[src/rtl/branch_sequencer.sv]
// Control sequencer for one conditional-branch instruction (brzr/brnz/brpl/brmi).
// Walks T0..T6 issuing Moore-decoded datapath strobes, waits in T1 for memory
// with a bounded timeout, and reports completion, branch outcome and error.
//
// Ports:
//   clk, clr          clock and synchronous active-high reset
//   in_start          start one instruction (honoured only in IDLE and DONE)
//   in_mem_ready      memory read data valid this cycle
//   in_con            CON flip-flop output (branch condition)
//   out_* strobes     datapath, memory/IR and operand/ALU control strobes
//   out_busy          high while executing T0..T6
//   out_done          one-cycle completion pulse
//   out_taken         outcome of the last completed instruction
//   out_error         memory timeout flag, held until clr
//   out_state         current state code for debug
module branch_sequencer #(
    parameter int unsigned MEM_TIMEOUT = 15
) (
    input  logic       clk,
    input  logic       clr,
    input  logic       in_start,
    input  logic       in_mem_ready,
    input  logic       in_con,
    output logic       out_pc_out,
    output logic       out_mar_in,
    output logic       out_inc_pc,
    output logic       out_z_in,
    output logic       out_zlo_out,
    output logic       out_pc_in,
    output logic       out_read,
    output logic       out_mdr_in,
    output logic       out_mdr_out,
    output logic       out_ir_in,
    output logic       out_gra,
    output logic       out_r_out,
    output logic       out_con_in,
    output logic       out_y_in,
    output logic       out_c_out,
    output logic       out_alu_add,
    output logic       out_busy,
    output logic       out_done,
    output logic       out_taken,
    output logic       out_error,
    output logic [3:0] out_state
);

    typedef enum logic [3:0] {
        StIdle = 4'd0,
        StT0   = 4'd1,
        StT1   = 4'd2,
        StT2   = 4'd3,
        StT3   = 4'd4,
        StT4   = 4'd5,
        StT5   = 4'd6,
        StT6   = 4'd7,
        StDone = 4'd8,
        StErr  = 4'd9
    } state_e;

    // Last wait-counter value before T1 gives up; T1 lasts at most MEM_TIMEOUT cycles.
    localparam logic [3:0] WaitLast = 4'(MEM_TIMEOUT - 1);

    state_e     state_q, state_d;
    logic [3:0] wait_q, wait_d;
    logic       taken_q, taken_d;

    always_ff @(posedge clk) begin
        if (clr) begin
            state_q <= StIdle;
            wait_q  <= 4'd0;
            taken_q <= 1'b0;
        end else begin
            state_q <= state_d;
            wait_q  <= wait_d;
            taken_q <= taken_d;
        end
    end

    always_comb begin
        state_d = state_q;
        wait_d  = wait_q;
        taken_d = taken_q;
        unique case (state_q)
            StIdle: if (in_start) state_d = StT0;
            StT0: begin
                state_d = StT1;
                wait_d  = 4'd0;
            end
            StT1: begin
                // Ready on the final allowed cycle still wins over the timeout.
                if (in_mem_ready) begin
                    state_d = StT2;
                end else if (wait_q == WaitLast) begin
                    state_d = StErr;
                end else begin
                    wait_d = wait_q + 4'd1;
                end
            end
            StT2: state_d = StT3;
            StT3: state_d = StT4;
            StT4: state_d = StT5;
            StT5: state_d = StT6;
            StT6: begin
                state_d = StDone;
                taken_d = in_con;
            end
            StDone: state_d = in_start ? StT0 : StIdle;
            StErr:  state_d = StErr;
            default: state_d = StIdle;
        endcase
    end

    always_comb begin
        out_pc_out  = 1'b0;
        out_mar_in  = 1'b0;
        out_inc_pc  = 1'b0;
        out_z_in    = 1'b0;
        out_zlo_out = 1'b0;
        out_pc_in   = 1'b0;
        out_read    = 1'b0;
        out_mdr_in  = 1'b0;
        out_mdr_out = 1'b0;
        out_ir_in   = 1'b0;
        out_gra     = 1'b0;
        out_r_out   = 1'b0;
        out_con_in  = 1'b0;
        out_y_in    = 1'b0;
        out_c_out   = 1'b0;
        out_alu_add = 1'b0;
        unique case (state_q)
            StT0: begin
                out_pc_out = 1'b1;
                out_mar_in = 1'b1;
                out_inc_pc = 1'b1;
                out_z_in   = 1'b1;
            end
            StT1: begin
                out_zlo_out = 1'b1;
                out_pc_in   = 1'b1;
                out_read    = 1'b1;
                out_mdr_in  = 1'b1;
            end
            StT2: begin
                out_mdr_out = 1'b1;
                out_ir_in   = 1'b1;
            end
            StT3: begin
                out_gra    = 1'b1;
                out_r_out  = 1'b1;
                out_con_in = 1'b1;
            end
            StT4: begin
                out_pc_out = 1'b1;
                out_y_in   = 1'b1;
            end
            StT5: begin
                out_c_out   = 1'b1;
                out_alu_add = 1'b1;
                out_z_in    = 1'b1;
            end
            StT6: begin
                // Branch target is written back only when the condition holds.
                out_zlo_out = 1'b1;
                out_pc_in   = in_con;
            end
            default: ;
        endcase
    end

    assign out_busy  = (state_q >= StT0) && (state_q <= StT6);
    assign out_done  = (state_q == StDone);
    assign out_error = (state_q == StErr);
    assign out_taken = taken_q;
    assign out_state = state_q;

endmodule
[config.mk]
export PLATFORM = asap7
export DESIGN_NAME = branch_sequencer
export DESIGN_NICKNAME = d
export VERILOG_FILES = /design/src/rtl/branch_sequencer.sv
export SDC_FILE = /design/constraint.sdc
export NUM_CORES = 1
export LEC_CHECK = 0
export BUFFER_PORTS_ARGS = -buffer_cell BUFx2_ASAP7_75t_R
export CAP_MARGIN = 20
export CORE_MARGIN = 2
export CORE_UTILIZATION = 45
export CORNER = WC
export CTS_CLUSTER_SIZE = 24
export DETAILED_ROUTE_END_ITERATION = 8
export GPL_TIMING_DRIVEN = 0
export PLACE_DENSITY = 0.76
export SKIP_CTS_REPAIR_TIMING = 1
export SYNTH_ARGS = -nofsm -noshare
export SYNTH_HDL_FRONTEND = slang
export SYNTH_SLANG_ARGS = --single-unit
[constraint.sdc]
# times in ps, capacitances in fF
create_clock -name clk -period 345 [get_ports clk]
set_input_delay 51.75 -clock clk [delete_from_list [all_inputs] [get_ports clk]]
set_output_delay 51.75 -clock clk [all_outputs]
set_load 3 [all_outputs]
# --- Yosys cells after proc, flatten, opt, wreduce, memory -nomap -nowiden ---
# Index checks and enable logic that the tools add are counted.
word_totals:
  regBits: 9
  n_memories: 0
  ram_bits: 0
  rom_bits: 0
  output_inout_bits: 24
  word_cells: 46
  latch_bits: 0
op_classes:
  n_addsub: 1
  mul: 0
  bitwise_logic: 0
  reduce_logical: 8
  div_mod_pow: 0
  magnitude_cmp: 2
  n_shift: 0
  eq_ne: 14
  n_mux: 18
ops:
  columns: ["cell", "count"]
  rows:
  - ["case mux 4 bit (10 select lines)", 1]
  - ["two-way mux 4 bit", 5]
  - ["equality test 4 x 3 -> 1 bit (second input constant)", 4]
  - ["equality test 4 bit (second input constant)", 3]
  - ["two-way mux 1 bit", 10]
  - ["equality test 4 x 2 -> 1 bit (second input constant)", 2]
  - ["case mux 4 bit (2 select lines)", 1]
  - ["inequality test 2 bit (second input constant)", 3]
  - ["OR reduction 2 bit", 3]
  - ["adder 4 x 1 -> 4 bit (second input constant)", 1]
  - ["equality test 4 x 1 -> 1 bit (second input constant)", 1]
  - ["greater-or-equal comparator 4 x 1 -> 1 bit (second input constant)", 1]
  - ["<= comparator 4 x 3 -> 1 bit (second input constant)", 1]
  - ["zero test 4 bit", 1]
  - ["inequality test 3 bit (second input constant)", 1]
  - ["AND reduction 3 bit", 1]
  - ["case mux 1 bit (2 select lines)", 1]
  - ["AND reduction 2 bit", 1]
  - ["nonzero test 2 bit", 1]
  - ["logical AND 1 bit", 1]

# --- Depth between registers and ports, before layout ---
# Gate-level depths: netlist of the first run.
depth:
  word_depth: 4
  depth_mapped: 8
  ltp_nobuf: 5

# --- Least setup slack after synthesis of the first run ---
# Ideal clock, no wire load.
synth_timing:
  kind: "reg2reg"
  from: "register state_q[0] (netlist: out_state[0])"
  to: "register wait_q[1]"
  t_arrival_ps: 345.8
  setup_slack_ps: -28.1
  stages_incl_launch_ff: 9
  setup_time_ps: 27.3
  synth_period_minus_slack_ps: 373.1
  n_path_buf: 3
  t_required_ps: 317.7
  cell_sequence: "DFFHQNx1 > BUFx6f > AND2x4 > AND3x1 > BUFx6f > AND2x4 > AND3x1 > AO32x1 > BUFx3"
synth_between:
  elab_chain_len: 3
synth_lines:
  columns: ["item", "line_no", "rtl"]
  rows:
  - ["start, declared", "63", "state_e state_q, state_d;"]
  - ["start signal, assigned", "69", "state_q <= StIdle;"]
  - ["start signal, assigned", "73", "state_q <= state_d;"]
  - ["equality test 4 x 2 -> 1 bit / equality test 4 x 1 -> 1 bit (equally long branches)", "83", "unique case (state_q)"]
  - ["inequality test 2 bit (no source line) / nonzero test 2 bit (equally long branches)", null, null]
  - ["AND reduction 3 bit (no source line)", null, null]
  - ["end signal, assigned", "74", "wait_q <= wait_d;"]
  - ["end, declared", "64", "logic [3:0] wait_q, wait_d;"]
# Several ways; a longest one is shown, not always the timed one.
# A chain may end at the register's enable or synchronous reset.

# --- Final worst setup path of the first run ---
layout_timing:
  from: "register state_q[0] (netlist: out_state[0])"
  to: "output out_pc_in"
layout_between:
  elab_chain_len: 2
layout_lines:
  columns: ["item", "line_no", "rtl"]
  rows:
  - ["equality test 4 x 3 -> 1 bit / equality test 4 x 2 -> 1 bit (equally long branches)", "130", "unique case (state_q)"]
  - ["case mux 1 bit (2 select lines) *", "130", null]
  - ["end, declared", "29", "output logic out_pc_in,"]
# Mark *: on every way between the ends. The rest lies on a longest branch, timed or not.

==> flow_summary.yaml, run 1 <==
run_status:
  outcome: "finished, violations left"
  violations: "setup timing"
drt:
  detail_route.drc_violations: 0
  via_per_inst: 5.79
  wl_per_cell_microns: 1.66
  drt_iter0_drc: 25
  drtPass1Iterations: 2
  wl_microns: 295
  vias: 1031
  ant_nets: 0
global_routing:
  grt_max_degree: 11
  grt_pass1_wl_microns: 405
  grtUsagem2_pct: 8.71
  grt.busiest_layer: "M2"
  gr-usage-m3_pct: 7.08
  grt_usage_pct: 4.03
  grt_use_m4_pct: 2.13
  grt_remaining_overflow: 0
  grt_pass1_vias: 856
cells_and_area:
  seq_area_sq_um: 2.62
  diodes: 0
  multi_input_area_sq_um: 6.04
  drive_gt1_share_pct: 64.6
  layout.nets: 150
  nFillCells: 122
  layout.cells.non_filler: 178
  final_util_pct: 75.1
  layout-area-overhead-vs-synth_pct: 54.7
die:
  die_w_microns: 8.88
  start_util_pct: 48.6
  io_pins: 29
  fp-row-count: 17
  die_area_sq_um: 78.8
  core_area_sq_um: 22.1
  die_y_microns: 8.88
power_and_ir_drop:
  p_switching_mw: 0.0310
  ir_drop_uv: 2260
  power_mw: 0.0922
  power_frac_comb_pct: 51.3
  leakagePower_nw: 314
  pwr-share-clk_pct: 20.2
  power_density_nw_per_um2: 5560
  pwr-share-seq_pct: 28.6
  internal_power_mw: 0.0609
  p_sw_share_pct: 33.7
critical_path:
  reg2reg_from: "out_state[0]"
  crit_path_top_delay_cell: "DFFHQNx1"
  reg2reg_depth: 8
  critPathTopFamily: "buffers and inverters"
  regToRegSetupSlack_ps: -35
  max_stage_delay_ps: 83
  criticalPathCategory: "flop to primary output"
  worstPathRequired_ps: 293
  cp-end-kind: "primary output"
  cpMostUsedCell: "BUFx6f"
  crit_path_cell_trace: "BUFx6f -> AND2x4 -> BUFx6f -> AO21x1 -> AND2x2 -> BUFx6f"
  crit_buf_inv: 3
  r2r_end: "wait_q[3]"
  arrival_ps: 331
  startpoint_type: "flop"
  cp_max_fo: 6
timing:
  worst_slack_ps: -37.9
  setup_viol: 24
  hold_violations: 0
  post-route-period-util_pct: 111
  rsz0062_at_grt: "true"
  slew_headroom_pct: 70.1
  slew_violations: 0
  finClkSkew_ps: 4.20
  tightest_slew_ps: 95.7
  clock.fmax_ghz: 2.61
  period_needed_ps: 383
place:
  io_buffers: 28
  pre_cts_ws_ps: -39.5
  placed_cells: 157
  post-dp-hpwl_microns: 201
  place_congestion: 0.519
yosys:
  synthArstFlopShare_pct: 0
  yosysTopAreaCellShare_pct: 24.5
  synth.cell_area_sq_um: 10.7
  yosys_register_bits: 9
  yosysWarnings: 1
  syn_area_per_cell_sq_um: 0.113
  yosys.cell_types.count: 23
  synth_area_leaders: "DFFHQNx1, AND3x1, BUFx6f"
  syn_inst: 95
  synth.net_count: 100
  ys_seq_area_share_pct: 24.5
  ys.flop_type: "DFFHQNx1"
  yosys.area.top_type: "DFFHQNx1"
  yosysMostFrequentCell: "AND3x1"
  synth.top_cells.by_count: "AND3x1, DFFHQNx1, INVx1"
clock_network:
  cts_buffers: 3
  cts_tree: "done"
  clock_latency_ps: 59
  clockBufferDepth: 2
  cts.htree.levels: 1
  clock-sinks: 9
  cts-root-buf: "BUFx2"
  clk_pin_slew_worst_paths_ps: 32
hold_path:
  min_path_type: "primary input to flop"
  hold_depth: 3
  min-delay-start: "clr"
  hold_path_end: "out_state[1]"
job:
  drv_cap: 0
worst min-delay path: stages:
cell    delay, ps
BUFx2          19
INVx1          30
AND3x1         33
kinds of logic (layout without fill, tap and decap cells):
logic type / count (synthesis) / after routing / share of synthesized area (%)
AO/OA/AOI/OAI: 21 / 21 / 21.4
flip-flops: 9 / 9 / 24.5
buffers and inverters: 28 / 77 / 20.8
AND/OR/NAND/NOR: 37 / 37 / 33.3
power by group through the flow:
stage / combinational (mW) / clock, mW / sequential [mW]
floorplan: 0.0271 / 0 / 0.0272
global placement: 0.0348 / 0 / 0.0273
detailed placement: 0.0349 / 0 / 0.0273
CTS: 0.0351 / 0.0183 / 0.0264
global route: 0.0490 / 0.0193 / 0.0264
finish: 0.0473 / 0.0186 / 0.0264
per-layer routing:
metal	routed length, microns	up-vias	share of wire (%)
M5	6	0	2.0
M6	0	0	0
M7	0	-	0
M3	146	69	49
M1	-	411	-
M4	29	16	9.8
M2	113	535	38
worst max path at each step:
stage | start | to | slack [ps] | cells past startpoint
after CTS | out_state[0] | out_read | -57 | 6
after global placement | out_state[0] | wait_q[3] | -40 | 8
after global routing | out_state[0] | out_pc_in | -45 | 6
after floorplan | out_state[0] | wait_q[1] | -28 | 8
final | out_state[0] | out_pc_in | -38 | 6
after detailed placement | out_state[0] | wait_q[3] | -40 | 8
metrics by stage:
| step | hold slack [ps] | area (sq um) | setup TNS, ps |
|---|---|---|---|
| after floorplan | 85.8 | 10.7 | -67.0 |
| after global placement | 120 | 13.7 | -101 |
| after detailed placement | 121 | 13.7 | -99.1 |
| after CTS | 52.6 | 14.0 | -587 |
| after global routing | 55.3 | 16.6 | -700 |
| final | 52.6 | 16.6 | -529 |
cell usage in the layout (no fill, tap or decap), types with 3 or more instances in the layout:
| master | Yosys | layout |
|---|---|---|
| AND2x2 | 5 | 3 |
| AND3x1 | 12 | 12 |
| DFFHQNx1 | 9 | 9 |
| AO21x1 | 6 | 6 |
| OR2x2 | 3 | 3 |
| INVx1 | 8 | 8 |
| BUFx3 | 4 | 16 |
| OA21x2 | 6 | 6 |
| BUFx6f | 5 | 17 |
| BUFx2 | 7 | 31 |
| AND2x4 | 3 | 5 |
| OA211x2 | 4 | 4 |
| AND4x1 | 4 | 4 |
flip-flops by register name (all words and copies together) (netlist names):
register / flops
out_state: 4
wait_q: 4
out_taken: 1
layout make-up:
| cell class | instances | share of cell area, % |
|---|---|---|
| multi-input cells | 58 | 36.4 |
| repair inverters | 1 | 0.528 |
| well taps | 34 | 5.98 |
| inverters | 12 | 4.22 |
| repair buffers | 44 | 24.7 |
| plain buffers | 16 | 10.6 |
| clock buffers | 4 | 1.76 |
| flip-flops and latches | 9 | 15.8 |
Note: power is estimated with default switching activity, not from simulation.
==> run 2, diff against run 1 <==
SETUP_SLACK_MARGIN = 15.0   (was not set)
==> run 2 against run 1 <==
The run still ends with setup timing unresolved; sequential share of layout area up 0.13 points; worst hold slack better by 5.1 ps; clock skew up 1.3 ps; routed wire length down 0.34%; global-route usage up 0.072 points; non-clock buffer count up 1; total power up 0.79%; highest routed layer unchanged.
==> flow_summary.yaml, run 2 (synthesized netlist as in run 1, its figures left out) <==
cells_and_area:
  final_util_pct: 74.6
  final_common_cell: "BUFx2"
  diodes: 0
  final_cell_mix: "BUFx2, BUFx6f, BUFx3"
  layout.nets: 150
  drive_gt1_share_pct: 64.6
  layout-area-overhead-vs-synth_pct: 53.5
critical_path:
  cp-end-kind: "primary output"
  startpoint_type: "flop"
  regToRegSetupSlack_ps: -34
  worstPathRequired_ps: 293
  cp_max_fo: 8
  arrival_ps: 344
  criticalPathCategory: "flop to primary output"
global_routing:
  grt_pass1_vias: 876
  grt_max_degree: 11
  grt_remaining_overflow: 0
  grt.busiest_layer: "M2"
  gr-usage-m3_pct: 7.95
  grt_pass1_wl_microns: 418
  grtUsagem2_pct: 8.71
  grt_usage_pct: 4.10
  grt_use_m4_pct: 1.93
power_and_ir_drop:
  leakagePower_nw: 306
  p_switching_mw: 0.0311
  pwr-share-clk_pct: 20.2
  power_mw: 0.0929
  pwr-share-seq_pct: 28.4
  internal_power_mw: 0.0616
  power_frac_comb_pct: 51.4
  p_sw_share_pct: 33.4
  power_density_nw_per_um2: 5650
  ir_drop_uv: 2560
timing:
  hold_slack_ps: 57.7
  tightest_slew_ps: 103
  finClkSkew_ps: 5.52
  hold_violations: 0
  setup_viol: 27
  clock.fmax_ghz: 2.52
  period_needed_ps: 396
  rsz0062_at_grt: "true"
  slew_violations: 0
  fin_tns_setup_ps: -721
  worst_slack_ps: -51.2
  post-route-period-util_pct: 115
  slew_headroom_pct: 67.9
die:
  io_pins: 29
  die_area_sq_um: 78.8
  fp-row-count: 17
  core_area_sq_um: 22.1
  start_util_pct: 48.6
  die_y_microns: 8.88
  die_w_microns: 8.88
clock_network:
  cts.htree.levels: 1
  cts_tree: "done"
  clock-sinks: 9
  clk_pin_slew_worst_paths_ps: 34
  cts_buffers: 3
  clock_latency_ps: 59
  clockBufferDepth: 2
  cts-root-buf: "BUFx2"
hold_path:
  min_path_type: "primary input to flop"
drt:
  detail_route.drc_violations: 0
  via_per_inst: 5.78
  wl_per_cell_microns: 1.65
  drtPass1Iterations: 2
  drt_iter0_drc: 32
  ant_nets: 0
  vias: 1029
  wl_microns: 294
place:
  pre_cts_ws_ps: -40.0
  post-dp-hpwl_microns: 205
  io_buffers: 28
  place_congestion: 0.519
run_status:
  outcome: "finished, violations left"
  violations: "setup timing"
job:
  drv_cap: 0
[run 2: power groups by stage]
stage | logic [mW] | registers [mW] | clock network [mW]
floorplan | 0.0271 | 0.0272 | 0
global placement | 0.0348 | 0.0273 | 0
detailed placement | 0.0350 | 0.0273 | 0
CTS | 0.0351 | 0.0264 | 0.0183
global route | 0.0497 | 0.0265 | 0.0197
finish | 0.0478 | 0.0264 | 0.0187
[run 2: through the flow]
stage               cells  instance area [sq um]
floorplan              95                   10.7
global placement      157                   13.7
detailed placement    157                   13.7
CTS                   161                   14.0
global route          178                   16.4
finish                178                   16.4
[run 2: critical path, cell delays in order, from the launching register on]
cell      delay (ps)
DFFHQNx1          84
BUFx6f            39
AND2x4            33
AND3x1            27
BUFx3             33
OR2x2             38
BUFx6f            28
[run 2: area by class of cell]
| type | instances | area, sq um |
|---|---|---|
| tap | 34 | 0.991 |
| multi-input combinational | 58 | 5.98 |
| buffer | 13 | 1.43 |
| inverter | 12 | 0.685 |
| timing repair buffer | 48 | 4.45 |
| fill | 117 | 5.61 |
| clock buffer | 4 | 0.292 |
| sequential | 9 | 2.62 |
[run 2: metal layers]
layer | routed length (microns) | vias to the layer above
M1 | - | 411
M2 | 118 | 534
M5 | 6 | 0
M4 | 28 | 17
M3 | 139 | 67
M7 | 0 | -
M6 | 0 | 0
[run 2: path summary, 6_finish.rpt]
path | start | endpoint | cells past startpoint
worst min-delay path | clr | out_state[1] | 3
worst max register to register | out_state[2] | wait_q[2] | 8
worst min register to register | wait_q[3] | wait_q[3] | 2
worst max-delay path | out_state[2] | out_z_in | 6
==> run 3, diff against run 2 <==
PLACE_DENSITY = 0.73   (was 0.76)
SETUP_SLACK_MARGIN = not set   (was 15.0)
clock period = 390 ps   (was 345 ps; I/O delays follow)
==> run 3 against run 2 <==
Worst hold slack gained 2.4 ps; non-clock buffer count fell by 8; combinational power fell by 21%; the run still ends with setup timing unresolved; largest power group unchanged; clock skew down 1.5 ps.
==> flow_summary.yaml, run 3 (synthesized netlist as in run 1, its figures left out) <==
drt:
  m2_length_microns: 99
  detail_route.drc_violations: 0
  topRoutingLayerUsed: "M5"
  dr_wl_m4_microns: 29
  via_per_inst: 5.73
  wl_microns: 260
  wl_m3_microns: 126
  drtPass1Iterations: 2
  wl_per_cell_microns: 1.53
  vias: 974
  ant_nets: 0
  drt_iter0_drc: 30
cells_and_area:
  final_cell_mix: "BUFx2, BUFx6f, AND3x1"
  layout.cells.non_filler: 170
  layout.nets: 142
  drive_gt1_share_pct: 61.8
  final_common_cell: "BUFx2"
  nFillCells: 123
  multi_input_area_sq_um: 5.86
  diodes: 0
  layout-area-overhead-vs-synth_pct: 42.9
  seq_area_sq_um: 2.62
die:
  die_y_microns: 8.88
  die_area_sq_um: 78.8
  start_util_pct: 48.6
  die_w_microns: 8.88
  io_pins: 29
  fp-row-count: 17
  core_area_sq_um: 22.1
power_and_ir_drop:
  pwr-share-clk_pct: 20.8
  pwr-share-seq_pct: 30.2
  p_sw_share_pct: 33.2
  p_switching_mw: 0.0256
  ir_drop_uv: 2400
  power_density_nw_per_um2: 5040
  power_frac_comb_pct: 49.0
  leakagePower_nw: 268
  internal_power_mw: 0.0512
timing:
  period_needed_ps: 396
  rsz0062_at_grt: "true"
  post-route-period-util_pct: 102
  slew_violations: 0
  tightest_slew_ps: 89.9
  hold_violations: 0
  worst_slack_ps: -5.95
  slew_headroom_pct: 71.9
  finClkSkew_ps: 4.06
  clock.fmax_ghz: 2.53
  setup_viol: 3
critical_path:
  cp-end-kind: "primary output"
  regToRegSetupSlack_ps: 21
  cp_max_fo: 8
  cp-startpoint: "out_state[2]"
  r2r_end: "wait_q[2]"
  reg2reg_from: "out_state[2]"
  startpoint_type: "flop"
  worstPathRequired_ps: 332
  reg2reg_depth: 8
  criticalPathCategory: "flop to primary output"
  endpoint: "out_pc_in"
  arrival_ps: 337
run_status:
  outcome: "finished, violations left"
  violations: "setup timing"
global_routing:
  grt_max_degree: 11
  grt_pass1_vias: 842
  grt_remaining_overflow: 0
  grt_pass1_wl_microns: 389
  grt_usage_pct: 3.81
job:
  drv_cap: 0
clock_network:
  clock_latency_ps: 57
  cts-root-buf: "BUFx2"
  clockBufferDepth: 2
  clk_pin_slew_worst_paths_ps: 31
  clock-sinks: 9
  cts_tree: "done"
  cts.htree.levels: 1
  cts_buffers: 3
place:
  placed_cells: 157
  place_congestion: 0.501
  io_buffers: 28
  post-dp-hpwl_microns: 202
  pre_cts_ws_ps: 0.450
hold_path:
  min_path_type: "primary input to flop"
[run 3: changes by cell type in the layout (fill, tap and decap cells not counted)]
cell / before / now
AND2x2: 4 / 5
NOR2x2: 2 / 1
AND2x4: 4 / 3
NOR2x1: 2 / 3
BUFx6f: 17 / 12
BUFx3: 13 / 8
BUFx2: 35 / 37
[run 3: final cells by class]
type / count / share of cell area [%]
flip-flops and latches: 9 / 17.1
inverters: 12 / 4.48
plain buffers: 13 / 9.43
repair buffers: 40 / 22.3
well taps: 34 / 6.48
multi-input cells: 58 / 38.3
clock buffers: 4 / 1.90
[run 3: worst max-delay path: stages (launching register included)]
cell	delay, ps
DFFHQNx1	85
BUFx6f	39
AND2x4	35
BUFx6f	27
AO21x1	32
AND2x2	31
BUFx6f	27
[run 3: worst min-delay path by stage]
stage / from / endpoint / slack (ps) / depth (start not counted)
final: clr / out_state[1] / 60 / 3
after floorplan: clr / out_state[1] / 93 / 2
after detailed placement: out_state[3] / out_state[2] / 123 / 2
after global placement: out_state[3] / out_state[2] / 124 / 2
after global routing: clr / out_state[1] / 61 / 3
after CTS: clr / out_state[1] / 61 / 3
[run 3: power groups by stage]
stage               clock network [mW]  registers (mW)  logic [mW]
finish                          0.0160          0.0233      0.0378
CTS                             0.0160          0.0233      0.0310
detailed placement                   0          0.0241      0.0310
global route                    0.0170          0.0233      0.0393
global placement                     0          0.0241      0.0309
floorplan                            0          0.0241      0.0240
[run 3: per-stage QoR]
stage	total power [mW]	cell area, sq um	hold WS [ps]	utilization [%]	setup TNS (ps)
finish	0.0771	15.3	60.2	69.4	-11.3
global placement	0.0550	13.7	124	62.3	0
floorplan	0.0481	10.7	92.5	-	0
global route	0.0796	15.3	60.8	69.4	-37.0
detailed placement	0.0551	13.7	123	62.3	0
CTS	0.0704	14.0	60.8	63.6	-65.0
[run 3: routing by layer]
metal | up-vias | GRT usage (%)
M1 | 395 | -
M2 | 494 | 8.25
M3 | 71 | 7.28
M4 | 14 | 2.29
M5 | 0 | 0.738
M6 | 0 | 0
M7 | - | 0
